**config.mk**
```make
export PLATFORM = ihp-sg13g2
export DESIGN_NAME = hidden_cpu_exec
export DESIGN_NICKNAME = d
export VERILOG_FILES = /design/src/rtl/hidden_cpu_exec.sv
export SDC_FILE = /design/constraint.sdc
export NUM_CORES = 1
export LEC_CHECK = 0
export BUFFER_PORTS_ARGS = -buffer_cell sg13g2_buf_2
export CORE_ASPECT_RATIO = 1.5
export CORE_UTILIZATION = 62
export DETAILED_ROUTE_END_ITERATION = 8
export GPL_ROUTABILITY_DRIVEN = 0
export GPL_TIMING_DRIVEN = 0
export HOLD_SLACK_MARGIN = 0.15
export PLACE_DENSITY = 0.86
export SLEW_MARGIN = 40
export SYNTH_ARGS = -nofsm -noshare
export SYNTH_HDL_FRONTEND = slang
export SYNTH_SLANG_ARGS = --single-unit
```
**constraint.sdc**
```tcl
create_clock -name clk -period 2.3 [get_ports clk]
set_clock_uncertainty 0.1 [all_clocks]
set_input_delay 0.46 -clock clk [delete_from_list [all_inputs] [get_ports clk]]
set_output_delay 0.46 -clock clk [all_outputs]
set_load 0.02 [all_outputs]
```
**src/rtl/hidden_cpu_exec.sv**
```systemverilog
`default_nettype none
// ============================================================================
//  Module   : hidden_cpu_exec
//  Purpose  : Execute/write-back stage of the HiddenCPU. Accepts one decoded
//             instruction through a valid/ready handshake, runs it through a
//             three-state sequence IDLE -> EXEC -> WB, and commits the result
//             into a 4-entry register file (r0..r3). r3 drives the chip pins.
//  Ports    : clk, rst          - clock, synchronous active-high reset
//             instr_valid/ready - instruction handshake (ready only in IDLE)
//             opcode            - 00 ADD, 01 SUB, 10 MOV, 11 XOR
//             rd_addr, rs_addr  - destination/first source, second source
//             out               - current value of r3
//             result_valid      - one-cycle pulse after a write-back commits
//             zero, carry       - flags of the last committed instruction
//  Revision : 1.0 - initial release
// ============================================================================
module hidden_cpu_exec #(
   parameter int WIDTH = 8
) (
   input  logic             clk,
   input  logic             rst,
   input  logic             instr_valid,
   output logic             instr_ready,
   input  logic [1:0]       opcode,
   input  logic [1:0]       rd_addr,
   input  logic [1:0]       rs_addr,
   output logic [WIDTH-1:0] out,
   output logic             result_valid,
   output logic             zero,
   output logic             carry
);

   localparam logic [1:0] S_IDLE = 2'd0;
   localparam logic [1:0] S_EXEC = 2'd1;
   localparam logic [1:0] S_WB   = 2'd2;

   localparam logic [1:0] OP_ADD = 2'b00;
   localparam logic [1:0] OP_SUB = 2'b01;
   localparam logic [1:0] OP_MOV = 2'b10;
   localparam logic [1:0] OP_XOR = 2'b11;

   logic [1:0]       state;
   logic [1:0]       state_next;
   logic             accept;

   logic [1:0]       op_q;
   logic [1:0]       rd_q;
   logic [1:0]       rs_q;

   logic [WIDTH-1:0] regs [4];

   logic [WIDTH-1:0] src_a;
   logic [WIDTH-1:0] src_b;
   logic [WIDTH:0]   sum;
   logic [WIDTH-1:0] res_c;
   logic             carry_c;

   logic [WIDTH-1:0] res_q;
   logic             carry_q;

   // ---------------- FSM: state register ----------------
   always_ff @(posedge clk) begin
      if (rst) begin
         state <= S_IDLE;
      end else begin
         state <= state_next;
      end
   end

   // ---------------- FSM: next-state logic ----------------
   always_comb begin
      state_next = state;
      case (state)
         S_IDLE:  if (accept) state_next = S_EXEC;
         S_EXEC:  state_next = S_WB;
         S_WB:    state_next = S_IDLE;
         default: state_next = S_IDLE;
      endcase
   end

   // ---------------- FSM: outputs ----------------
   // Ready is gated by rst combinationally so a held reset never looks idle.
   always_comb begin
      instr_ready = (state == S_IDLE) && !rst;
   end

   assign accept = instr_valid && instr_ready;

   // Instruction latch: fields are frozen at the accept edge.
   always_ff @(posedge clk) begin
      if (rst) begin
         op_q <= OP_ADD;
         rd_q <= 2'd0;
         rs_q <= 2'd0;
      end else if (accept) begin
         op_q <= opcode;
         rd_q <= rd_addr;
         rs_q <= rs_addr;
      end
   end

   // Operands are read during EXEC; the previous write-back has already
   // committed by then, so no forwarding is required.
   assign src_a = regs[rd_q];
   assign src_b = regs[rs_q];
   assign sum   = {1'b0, src_a} + {1'b0, src_b};

   always_comb begin
      res_c   = '0;
      carry_c = 1'b0;
      case (op_q)
         OP_ADD: begin
            res_c   = sum[WIDTH-1:0];
            carry_c = sum[WIDTH];
         end
         OP_SUB: begin
            res_c   = src_a - src_b;
            carry_c = (src_a < src_b);
         end
         OP_MOV: res_c = src_b;
         OP_XOR: res_c = src_a ^ src_b;
         default: res_c = '0;
      endcase
   end

   // EXEC -> WB pipeline registers.
   always_ff @(posedge clk) begin
      if (rst) begin
         res_q   <= '0;
         carry_q <= 1'b0;
      end else if (state == S_EXEC) begin
         res_q   <= res_c;
         carry_q <= carry_c;
      end
   end

   // Write-back: register file, flags and the completion pulse.
   always_ff @(posedge clk) begin
      if (rst) begin
         for (int i = 0; i < 4; i++) begin
            regs[i] <= WIDTH'(i);
         end
         zero         <= 1'b0;
         carry        <= 1'b0;
         result_valid <= 1'b0;
      end else begin
         result_valid <= (state == S_WB);
         if (state == S_WB) begin
            regs[rd_q] <= res_q;
            zero       <= (res_q == '0);
            carry      <= carry_q;
         end
      end
   end

   assign out = regs[3];

endmodule
`default_nettype wire

```
==> flow_metrics.tcl, run 1 <==
set metrics [dict create \
    hpwlAfterDp_um 11300 \
    drt_iter0_markers 266 \
    power_density_nw_per_um2 234 \
    antenna_found_initial 0 \
    end_kind "flip-flop" \
    ios 21 \
    synth_seq_area_share_pct 39.8 \
    clk_latency_ns 0.23 \
    ant_nets 0 \
    fin_tns_setup_ns 0 \
    r2r_setup_slack_ns 0.09 \
    holdCritStartpoint "carry" \
    grtUsageTotal_pct 10.3 \
    status "complete, no violations" \
    clock.fmax_mhz 452 \
    grt_pass1_vias 3345 \
    mostFrequentLayoutCell "nand2_1" \
    seq_area_sq_um 2750 \
    start_util_pct 64.7 \
    slew_headroom_pct 78.9 \
    syn_area_sq_um 6890 \
    cts_made_buffers 9 \
    fin_crit_sh_pct 96.2 \
    grt_max_degree 9 \
    ys_ff_latch 56 \
    critPathKind "flip-flop to flip-flop" \
    num_rows 33 \
    die_y_um 164 \
    slew_viol_final 0 \
    worstHoldPathType "flip-flop to flip-flop" \
    drv_fanout 0 \
    htreeDepth 3 \
    yosys_warnings 1 \
    tritoncts "done" \
    dieArea_sq_um 19900 \
    final_cell_mix "nand2_1, tiehi, dfrbpq_1, buf_1, o21ai_1" \
    tap_cells 0 \
    synth.distinct_cells 39 \
    ctsHoldBuffers 0 \
    die-width_um 121 \
    crit_path_top_delay_cell "mux4_1" \
    cts-root-buf "buf_4" \
    cts.sinks 56 \
    arrival_ns 2.20 \
    finalSetupViolCount 0 \
    syn_area_per_cell_sq_um 16.0 \
    cap_violations 0 \
    drt_wl_total_um 14300 \
    clk_pin_slew_worst_paths_ns 0.05 \
    drive_gt1_share_pct 12.2 \
    overflow 0 \
    drcViolationCount 0 \
    path_common_cell "a221oi_1" \
    syn_inst 430 \
    worstPathRequired_ns 2.29 \
    grt_pass1_wl_um 22500 \
    core_area_sq_um 10700 \
    multi_input_area_sq_um 3480 \
    vdd_drop_max_mv 2.19 \
    layout_min_cycle_time_ns 2.21 \
    num_vias 3559 \
    wl_per_cell_um 26.1 \
    whs_ns 0.206 \
    syn2layout_area_growth_pct 14.5 \
    antenna_cells 0 \
    rsz0062_at_grt "true" \
    nNetsFinal 560 \
    cts_buffer_depth 2 \
    routed_via_density 6.48 \
    cp_max_fo 8 \
    detail_route.first_pass.iterations 4 \
    p_leak_nw 219 \
    synth_ff_type "dfrbpq_1" \
    totalPowerFinal_mw 1.85 \
    tightest_slew_ns 0.528 \
    crit_path_start_kind "flip-flop" \
    num-fill-cells 482 \
    slowest_delay_ns 0.26 \
    hold_viol_final 0 \
    crit_chain "buf_16 -> mux4_1 -> buf_8 -> buf_8 -> nor2b_2 -> a221oi_1 -> buf_4 -> a21oi_2 -> a221oi_1 -> a21oi_1 -> a22oi_1 -> nand3_1 -> a221oi_1" \
    io_buffers 19 \
]
==> worst max-delay path, delay by kind of cell, from the launching register on <==
family / cells / cell delay (ns)
AOI/OAI and AO/OA: 6 / 0.85
buffers and inverters: 4 / 0.42
and+or+nand+nor: 2 / 0.22
DFF: 1 / 0.21
muxes: 1 / 0.26
==> kinds of logic after synthesis <==
kind of cell	synth area share, %
buffers and inverters	9.74
muxes	9.37
xor gates and xnor gates	1.68
DFF	39.8
AOI/OAI and AO/OA	13.0
and+or+nand+nor	26.3
other	0.105
==> cells in the mapped netlist (4+ instances only) <==
library cell / number / share of area (%)
buf_4: 4 / 0.84
nand2b_1: 29 / 3.8
buf_8: 12 / 4.1
nand3b_1: 5 / 0.92
xnor2_1: 7 / 1.5
mux4_1: 16 / 8.8
and2_1: 6 / 0.79
a221oi_1: 12 / 2.5
nand3_1: 10 / 1.3
nor3_1: 16 / 2.1
o21ai_1: 34 / 4.5
dfrbpq_1: 56 / 40
inv_1: 18 / 1.4
nor2_1: 28 / 2.9
or2_1: 8 / 1.1
a22oi_1: 6 / 0.94
a21o_1: 4 / 0.74
a21oi_1: 30 / 3.9
nand4_1: 7 / 1.1
nand2_1: 71 / 7.5
nor2b_1: 6 / 0.79
buf_1: 15 / 1.6
==> area by class of cell <==
class / count / area share [%]
inverter: 21 / 1.66
clock buffer: 9 / 1.66
multi-input combinational: 319 / 44.1
tie: 56 / 5.15
sequential: 56 / 34.8
buffer: 33 / 6.85
timing repair buffer: 55 / 5.79
==> layer usage <==
layer   part of all wire [%]  GRT usage [%]  vias to the layer above  wire [um]
Metal1                     -              -                     1741          -
Metal2                    54           29.8                     1587       7800
Metal3                    33           12.2                      227       4780
Metal4                    12           1.43                        4       1710
Metal5                  0.22              0                        -         32
==> what timing repair did <==
| item | CTS | global route |
|---|---|---|
| endpoints found under the hold margin | 0 | 0 |
| pin swaps | 4 | 10 |
| resized for setup | 0 | 8 |
| setup buffers | 5 | 12 |
| setup endpoints to repair | 2 | 4 |
| gates cloned | 0 | 0 |
==> report_power, final <==
| group | internal [mW] | switching [mW] |
|---|---|---|
| Clock | 0.145 | 0.197 |
| Sequential | 1.32 | 0.00841 |
| Combinational | 0.0861 | 0.0893 |
==> stage by stage <==
stage / instances / instance area, sq um / setup WS, ns / util, %
floorplan: 485 / 7290 / 0.450 / -
global placement: 504 / 7470 / 0.163 / 70.1
detailed placement: 523 / 7600 / -0.00756 / 71.3
CTS: 537 / 7770 / -0.00425 / 72.9
global route: 549 / 7890 / -0.0538 / 74.1
finish: 549 / 7890 / 0.0885 / 74.1
==> final timing paths <==
check                                to  cells after the start
worst min-delay path              carry                      2
worst max register to register  carry_q                     13
worst max-delay path            carry_q                     13
worst min register to register    carry                      2
==> registers in the layout (all words and copies together) (netlist names), named ones only <==
| signal | flops |
|---|---|
| result_valid | 1 |
| state | 2 |
| res_q | 8 |
| regs | 32 |
| rd_q | 2 |
| carry | 1 |
| rs_q | 2 |
| carry_q | 1 |
| op_q | 2 |
| zero | 1 |
Power figures use the tool's default switching activity.
==> run 2, diff against run 1 <==
--- a/config.mk
+++ b/config.mk
@@ -13,6 +13,8 @@
 export GPL_TIMING_DRIVEN = 0
 export HOLD_SLACK_MARGIN = 0.15
 export PLACE_DENSITY = 0.86
+export RECOVER_POWER = 100
+export SKIP_CTS_REPAIR_TIMING = 1
 export SLEW_MARGIN = 40
 export SYNTH_ARGS = -nofsm -noshare
 export SYNTH_HDL_FRONTEND = slang
==> flow_metrics.tcl, run 2 (synthesized netlist as in run 1, its figures left out) <==
set metrics [dict create \
    hpwlAfterDp_um 11300 \
    overflow 0 \
    drv_fanout 0 \
    drt-metal2-wl_um 7950 \
    num-fill-cells 499 \
    finalSetupViolCount 0 \
    routed_via_density 6.46 \
    antenna_found_initial 0 \
    tritoncts "done" \
    grtUsageTotal_pct 10.2 \
    vdd_drop_max_mv 2.20 \
    cts.sinks 56 \
    crit_chain "buf_16 -> mux4_1 -> buf_8 -> buf_8 -> nor2b_2 -> a221oi_1 -> buf_4 -> a21oi_2 -> a221oi_1 -> a21oi_1 -> a22oi_1 -> nand3_1 -> a221oi_1" \
    path_common_cell "a221oi_1" \
    drcViolationCount 0 \
    slowest_delay_ns 0.27 \
    htreeDepth 3 \
    fin_util_pct 73.4 \
    grt_max_degree 9 \
    multi_input_area_sq_um 3470 \
    die-width_um 121 \
    ios 21 \
    num_vias 3528 \
    arrival_ns 2.20 \
    grt_pass1_wl_um 22300 \
    layout_min_cycle_time_ns 2.20 \
    clk_pin_slew_worst_paths_ns 0.05 \
    drive_gt1_share_pct 9.34 \
    fin_crit_sh_pct 95.8 \
    slew_viol_final 0 \
    worstHoldPathType "flip-flop to flip-flop" \
    core_area_sq_um 10700 \
    die_y_um 164 \
    rsz0062_at_grt "true" \
    path_delay_family "compound AO/OA/AOI/OAI gates" \
    nNetsFinal 557 \
    syn2layout_area_growth_pct 13.4 \
    io_buffers 19 \
    placed_cell_area_sq_um 7600 \
    clock.fmax_mhz 454 \
    top_register "regs" \
    cts-root-buf "buf_4" \
    cts_buffer_depth 2 \
    crit_path_top_delay_cell "mux4_1" \
    worst_slack_ns 0.0960 \
    tap_cells 0 \
    drt_wl_total_um 14200 \
    clk_latency_ns 0.23 \
    detail_route.first_pass.iterations 4 \
    seq_area_sq_um 2750 \
    start_util_pct 64.7 \
    status "complete, no violations" \
    drt_iter0_markers 313 \
    final_cell_mix "nand2_1, buf_1, tiehi, dfrbpq_1, o21ai_1" \
    hold_viol_final 0 \
    p_leak_nw 220 \
    antenna_cells 0 \
    grt_pass1_vias 3312 \
    dr_wl_metal4_um 1480 \
    critPathKind "flip-flop to flip-flop" \
    ant_nets 0 \
    cap_violations 0 \
    cp_max_fo 8 \
    dpl_worst_slack_ns -0.00756 \
    largest_reg_flops 32 \
    instances_no_fill 546 \
    end_kind "flip-flop" \
    tightest_slew_ns 0.531 \
    cts_made_buffers 9 \
    slew_headroom_pct 78.8 \
    dieArea_sq_um 19900 \
    largest_registers "regs: 32 flops, res_q: 8 flops" \
    mostFrequentLayoutCell "nand2_1" \
    worstPathRequired_ns 2.29 \
    wl_metal3_um 4790 \
    crit_path_start_kind "flip-flop" \
    fin_area_sq_um 7820 \
    num_rows 33 \
    placed_cells 523 \
    wl_per_cell_um 26.1 \
    crit_buf_inv 4 \
    power_density_nw_per_um2 236 \
]
-- run 2: cell count changes in the layout (fill, tap and decap cells not counted), sizes merged --
cell and delta:
buf -3
-- run 2: power breakdown --
| group | switching (mW) | internal (mW) |
|---|---|---|
| sequential | 0.00838 | 1.32 |
| combinational | 0.0892 | 0.0834 |
| clock | 0.198 | 0.145 |
-- run 2: metal layers --
metal   share of wire, %  vias up  GRT usage, %
Metal1                 -     1733             -
Metal2                56     1578          29.6
Metal3                34      213          12.0
Metal4                10        4          1.33
Metal5              0.13        -             0
-- run 2: worst paths after layout --
check	from	to	slack (ns)	cells past startpoint
setup / recovery	flip-flop	carry_q	0.1	13
hold / removal	carry	carry	0.21	2
hold reg to reg	carry	carry	0.21	2
setup reg to reg	flip-flop	carry_q	0.1	13
-- run 2: layout make-up --
cell class / instances / area share [%]
clock buffer: 9 / 1.67
tie: 56 / 5.20
sequential: 56 / 35.1
inverter: 21 / 1.67
multi-input combinational: 319 / 44.4
timing repair buffer: 52 / 5.24
buffer: 33 / 6.70
-- run 2: through the flow --
step                hold WS [ns]  total power [mW]  TNS, ns
CTS                        0.213              1.84  -0.0414
global route               0.228              1.89  -0.0814
global placement           0.183              1.50        0
floorplan                  0.168              1.47        0
detailed placement         0.196              1.51  -0.0123
finish                     0.205              1.84        0
-- run 2: worst register-to-register path: cells and delay by family, from the launching register on --
kind	cells	stage delay (ns)
muxes	1	0.27
AOI/OAI and AO/OA	6	0.84
buffers and inverters	4	0.43
and+or+nand+nor	2	0.22
DFF	1	0.21
==> run 3, diff against run 2 <==
--- a/config.mk
+++ b/config.mk
@@ -5,14 +5,14 @@
 export SDC_FILE = /design/constraint.sdc
 export NUM_CORES = 1
 export LEC_CHECK = 0
-export BUFFER_PORTS_ARGS = -buffer_cell sg13g2_buf_2
 export CORE_ASPECT_RATIO = 1.5
-export CORE_UTILIZATION = 62
+export CORE_UTILIZATION = 64
 export DETAILED_ROUTE_END_ITERATION = 8
+export DONT_BUFFER_PORTS = 1
 export GPL_ROUTABILITY_DRIVEN = 0
 export GPL_TIMING_DRIVEN = 0
 export HOLD_SLACK_MARGIN = 0.15
-export PLACE_DENSITY = 0.86
+export PLACE_DENSITY = 0.87
 export RECOVER_POWER = 100
 export SKIP_CTS_REPAIR_TIMING = 1
 export SLEW_MARGIN = 40
==> flow_metrics.tcl, run 3 (synthesized netlist as in run 1, its figures left out) <==
set metrics [dict create \
    cts-root-buf "buf_4" \
    crit_chain "buf_16 -> mux4_1 -> buf_8 -> buf_4 -> or2_1 -> a221oi_1 -> nor4_2 -> o21ai_1 -> buf_1 -> nand2_1 -> nand3_1 -> nand4_1 -> a221oi_1" \
    ios 21 \
    drt_iter0_markers 317 \
    worstHoldPathType "flip-flop to flip-flop" \
    clk_latency_ns 0.24 \
    status "complete, no violations" \
    slew_viol_final 0 \
    arrival_ns 2.21 \
    hpwlAfterDp_um 11200 \
    power_density_nw_per_um2 240 \
    overflow 0 \
    r2r-end "res_q[7]" \
    drt-metal2-wl_um 8140 \
    drcViolationCount 0 \
    layout_min_cycle_time_ns 2.22 \
    worstRegToRegCells 13 \
    cts_made_buffers 9 \
    mostFrequentLayoutCell "nand2_1" \
    final_cell_mix "nand2_1, tiehi, dfrbpq_1, buf_1, o21ai_1" \
    num_vias 3530 \
    fin_crit_sh_pct 96.5 \
    detail_route.first_pass.iterations 4 \
    crit_end "res_q[7]" \
    end_kind "flip-flop" \
    grt_pass1_wl_um 21900 \
    htreeDepth 3 \
    wl_per_cell_um 27.2 \
    ant_nets 0 \
    fin_util_pct 72.8 \
    tritoncts "done" \
    finalSetupViolCount 0 \
    cts.sinks 56 \
    nNetsFinal 538 \
    cts_buffer_depth 2 \
    worstPathRequired_ns 2.29 \
    num_rows 33 \
    crit_path_top_delay_cell "mux4_1" \
    antenna_found_initial 0 \
    tightest_slew_ns 0.556 \
    antenna_cells 0 \
    core_area_sq_um 10500 \
    clock.fmax_mhz 451 \
    dr_wl_metal4_um 1420 \
    syn2layout_area_growth_pct 11.3 \
    largest_registers "regs: 32 flops, res_q: 8 flops" \
    crit_path_start_kind "flip-flop" \
    clk_pin_slew_worst_paths_ns 0.05 \
    hold_viol_final 0 \
    grt_pass1_vias 3123 \
    io_buffers 0 \
    slowest_delay_ns 0.26 \
    slew_headroom_pct 77.8 \
    top_register "regs" \
    num-fill-cells 502 \
    die_y_um 162 \
    drv_fanout 0 \
    p_leak_nw 218 \
    tap_cells 0 \
    cp_max_fo 8 \
    totalPowerFinal_mw 1.84 \
    routed_via_density 6.70 \
    path_common_cell "a221oi_1" \
    vdd_drop_max_mv 2.43 \
    cap_violations 0 \
    critPathKind "flip-flop to flip-flop" \
    drive_gt1_share_pct 8.73 \
    die-width_um 120 \
    wl_metal3_um 4800 \
    drt_wl_total_um 14400 \
    dieArea_sq_um 19400 \
    grt_max_degree 9 \
    largest_reg_flops 32 \
    r2r_setup_slack_ns 0.08 \
    start_util_pct 65.4 \
    grtUsageTotal_pct 10.3 \
]
## run 3: worst min-delay path by stage
stage | depth (start not counted) | end | from
global placement | 2 | rs_q[1] | rs_q[1]
detailed placement | 2 | rs_q[1] | rs_q[1]
CTS | 2 | rs_q[1] | rs_q[1]
finish | 2 | rs_q[1] | rs_q[1]
global route | 2 | op_q[0] | opcode[0]
floorplan | 2 | carry | carry_q
## run 3: through the flow
stage               hold slack [ns]  cells  setup TNS [ns]  instance area (sq um)  setup slack (ns)
finish                        0.212    527               0                   7680            0.0815
detailed placement            0.196    504         -0.0483                   7430           -0.0483
floorplan                     0.168    485               0                   7290             0.450
global route                  0.209    527         -0.0159                   7680           -0.0133
CTS                           0.210    513         -0.0621                   7560           -0.0621
global placement              0.187    485               0                   7290             0.186
## run 3: final cells by class
type / instances / area, sq um / area share, %
plain buffers: 33 / 524 / 6.83
clock buffers: 9 / 131 / 1.70
inverters: 21 / 131 / 1.70
multi-input cells: 319 / 3470 / 45.2
flip-flops and latches: 56 / 2750 / 35.8
tie cells: 56 / 406 / 5.29
repair buffers: 33 / 261 / 3.40
## run 3: power by group
| group | switching [mW] | internal [mW] |
|---|---|---|
| Sequential | 0.00967 | 1.32 |
| Combinational | 0.0858 | 0.0776 |
| Clock | 0.205 | 0.145 |
| Total | 0.300 | 1.54 |
## run 3: routing by layer
metal / vias up / part of all wire, % / global-route usage (%)
Metal5: - / 0 / 0
Metal4: 0 / 9.9 / 1.20
Metal3: 201 / 33 / 11.9
Metal2: 1638 / 57 / 30.6
Metal1: 1691 / - / -
## run 3: critical path, delay by kind of cell (launching register included)
family / cells / cell delay, ns
DFF: 1 / 0.21
muxes: 1 / 0.26
and+or+nand+nor: 5 / 0.53
AOI/OAI and AO/OA: 3 / 0.58
buffers and inverters: 4 / 0.39
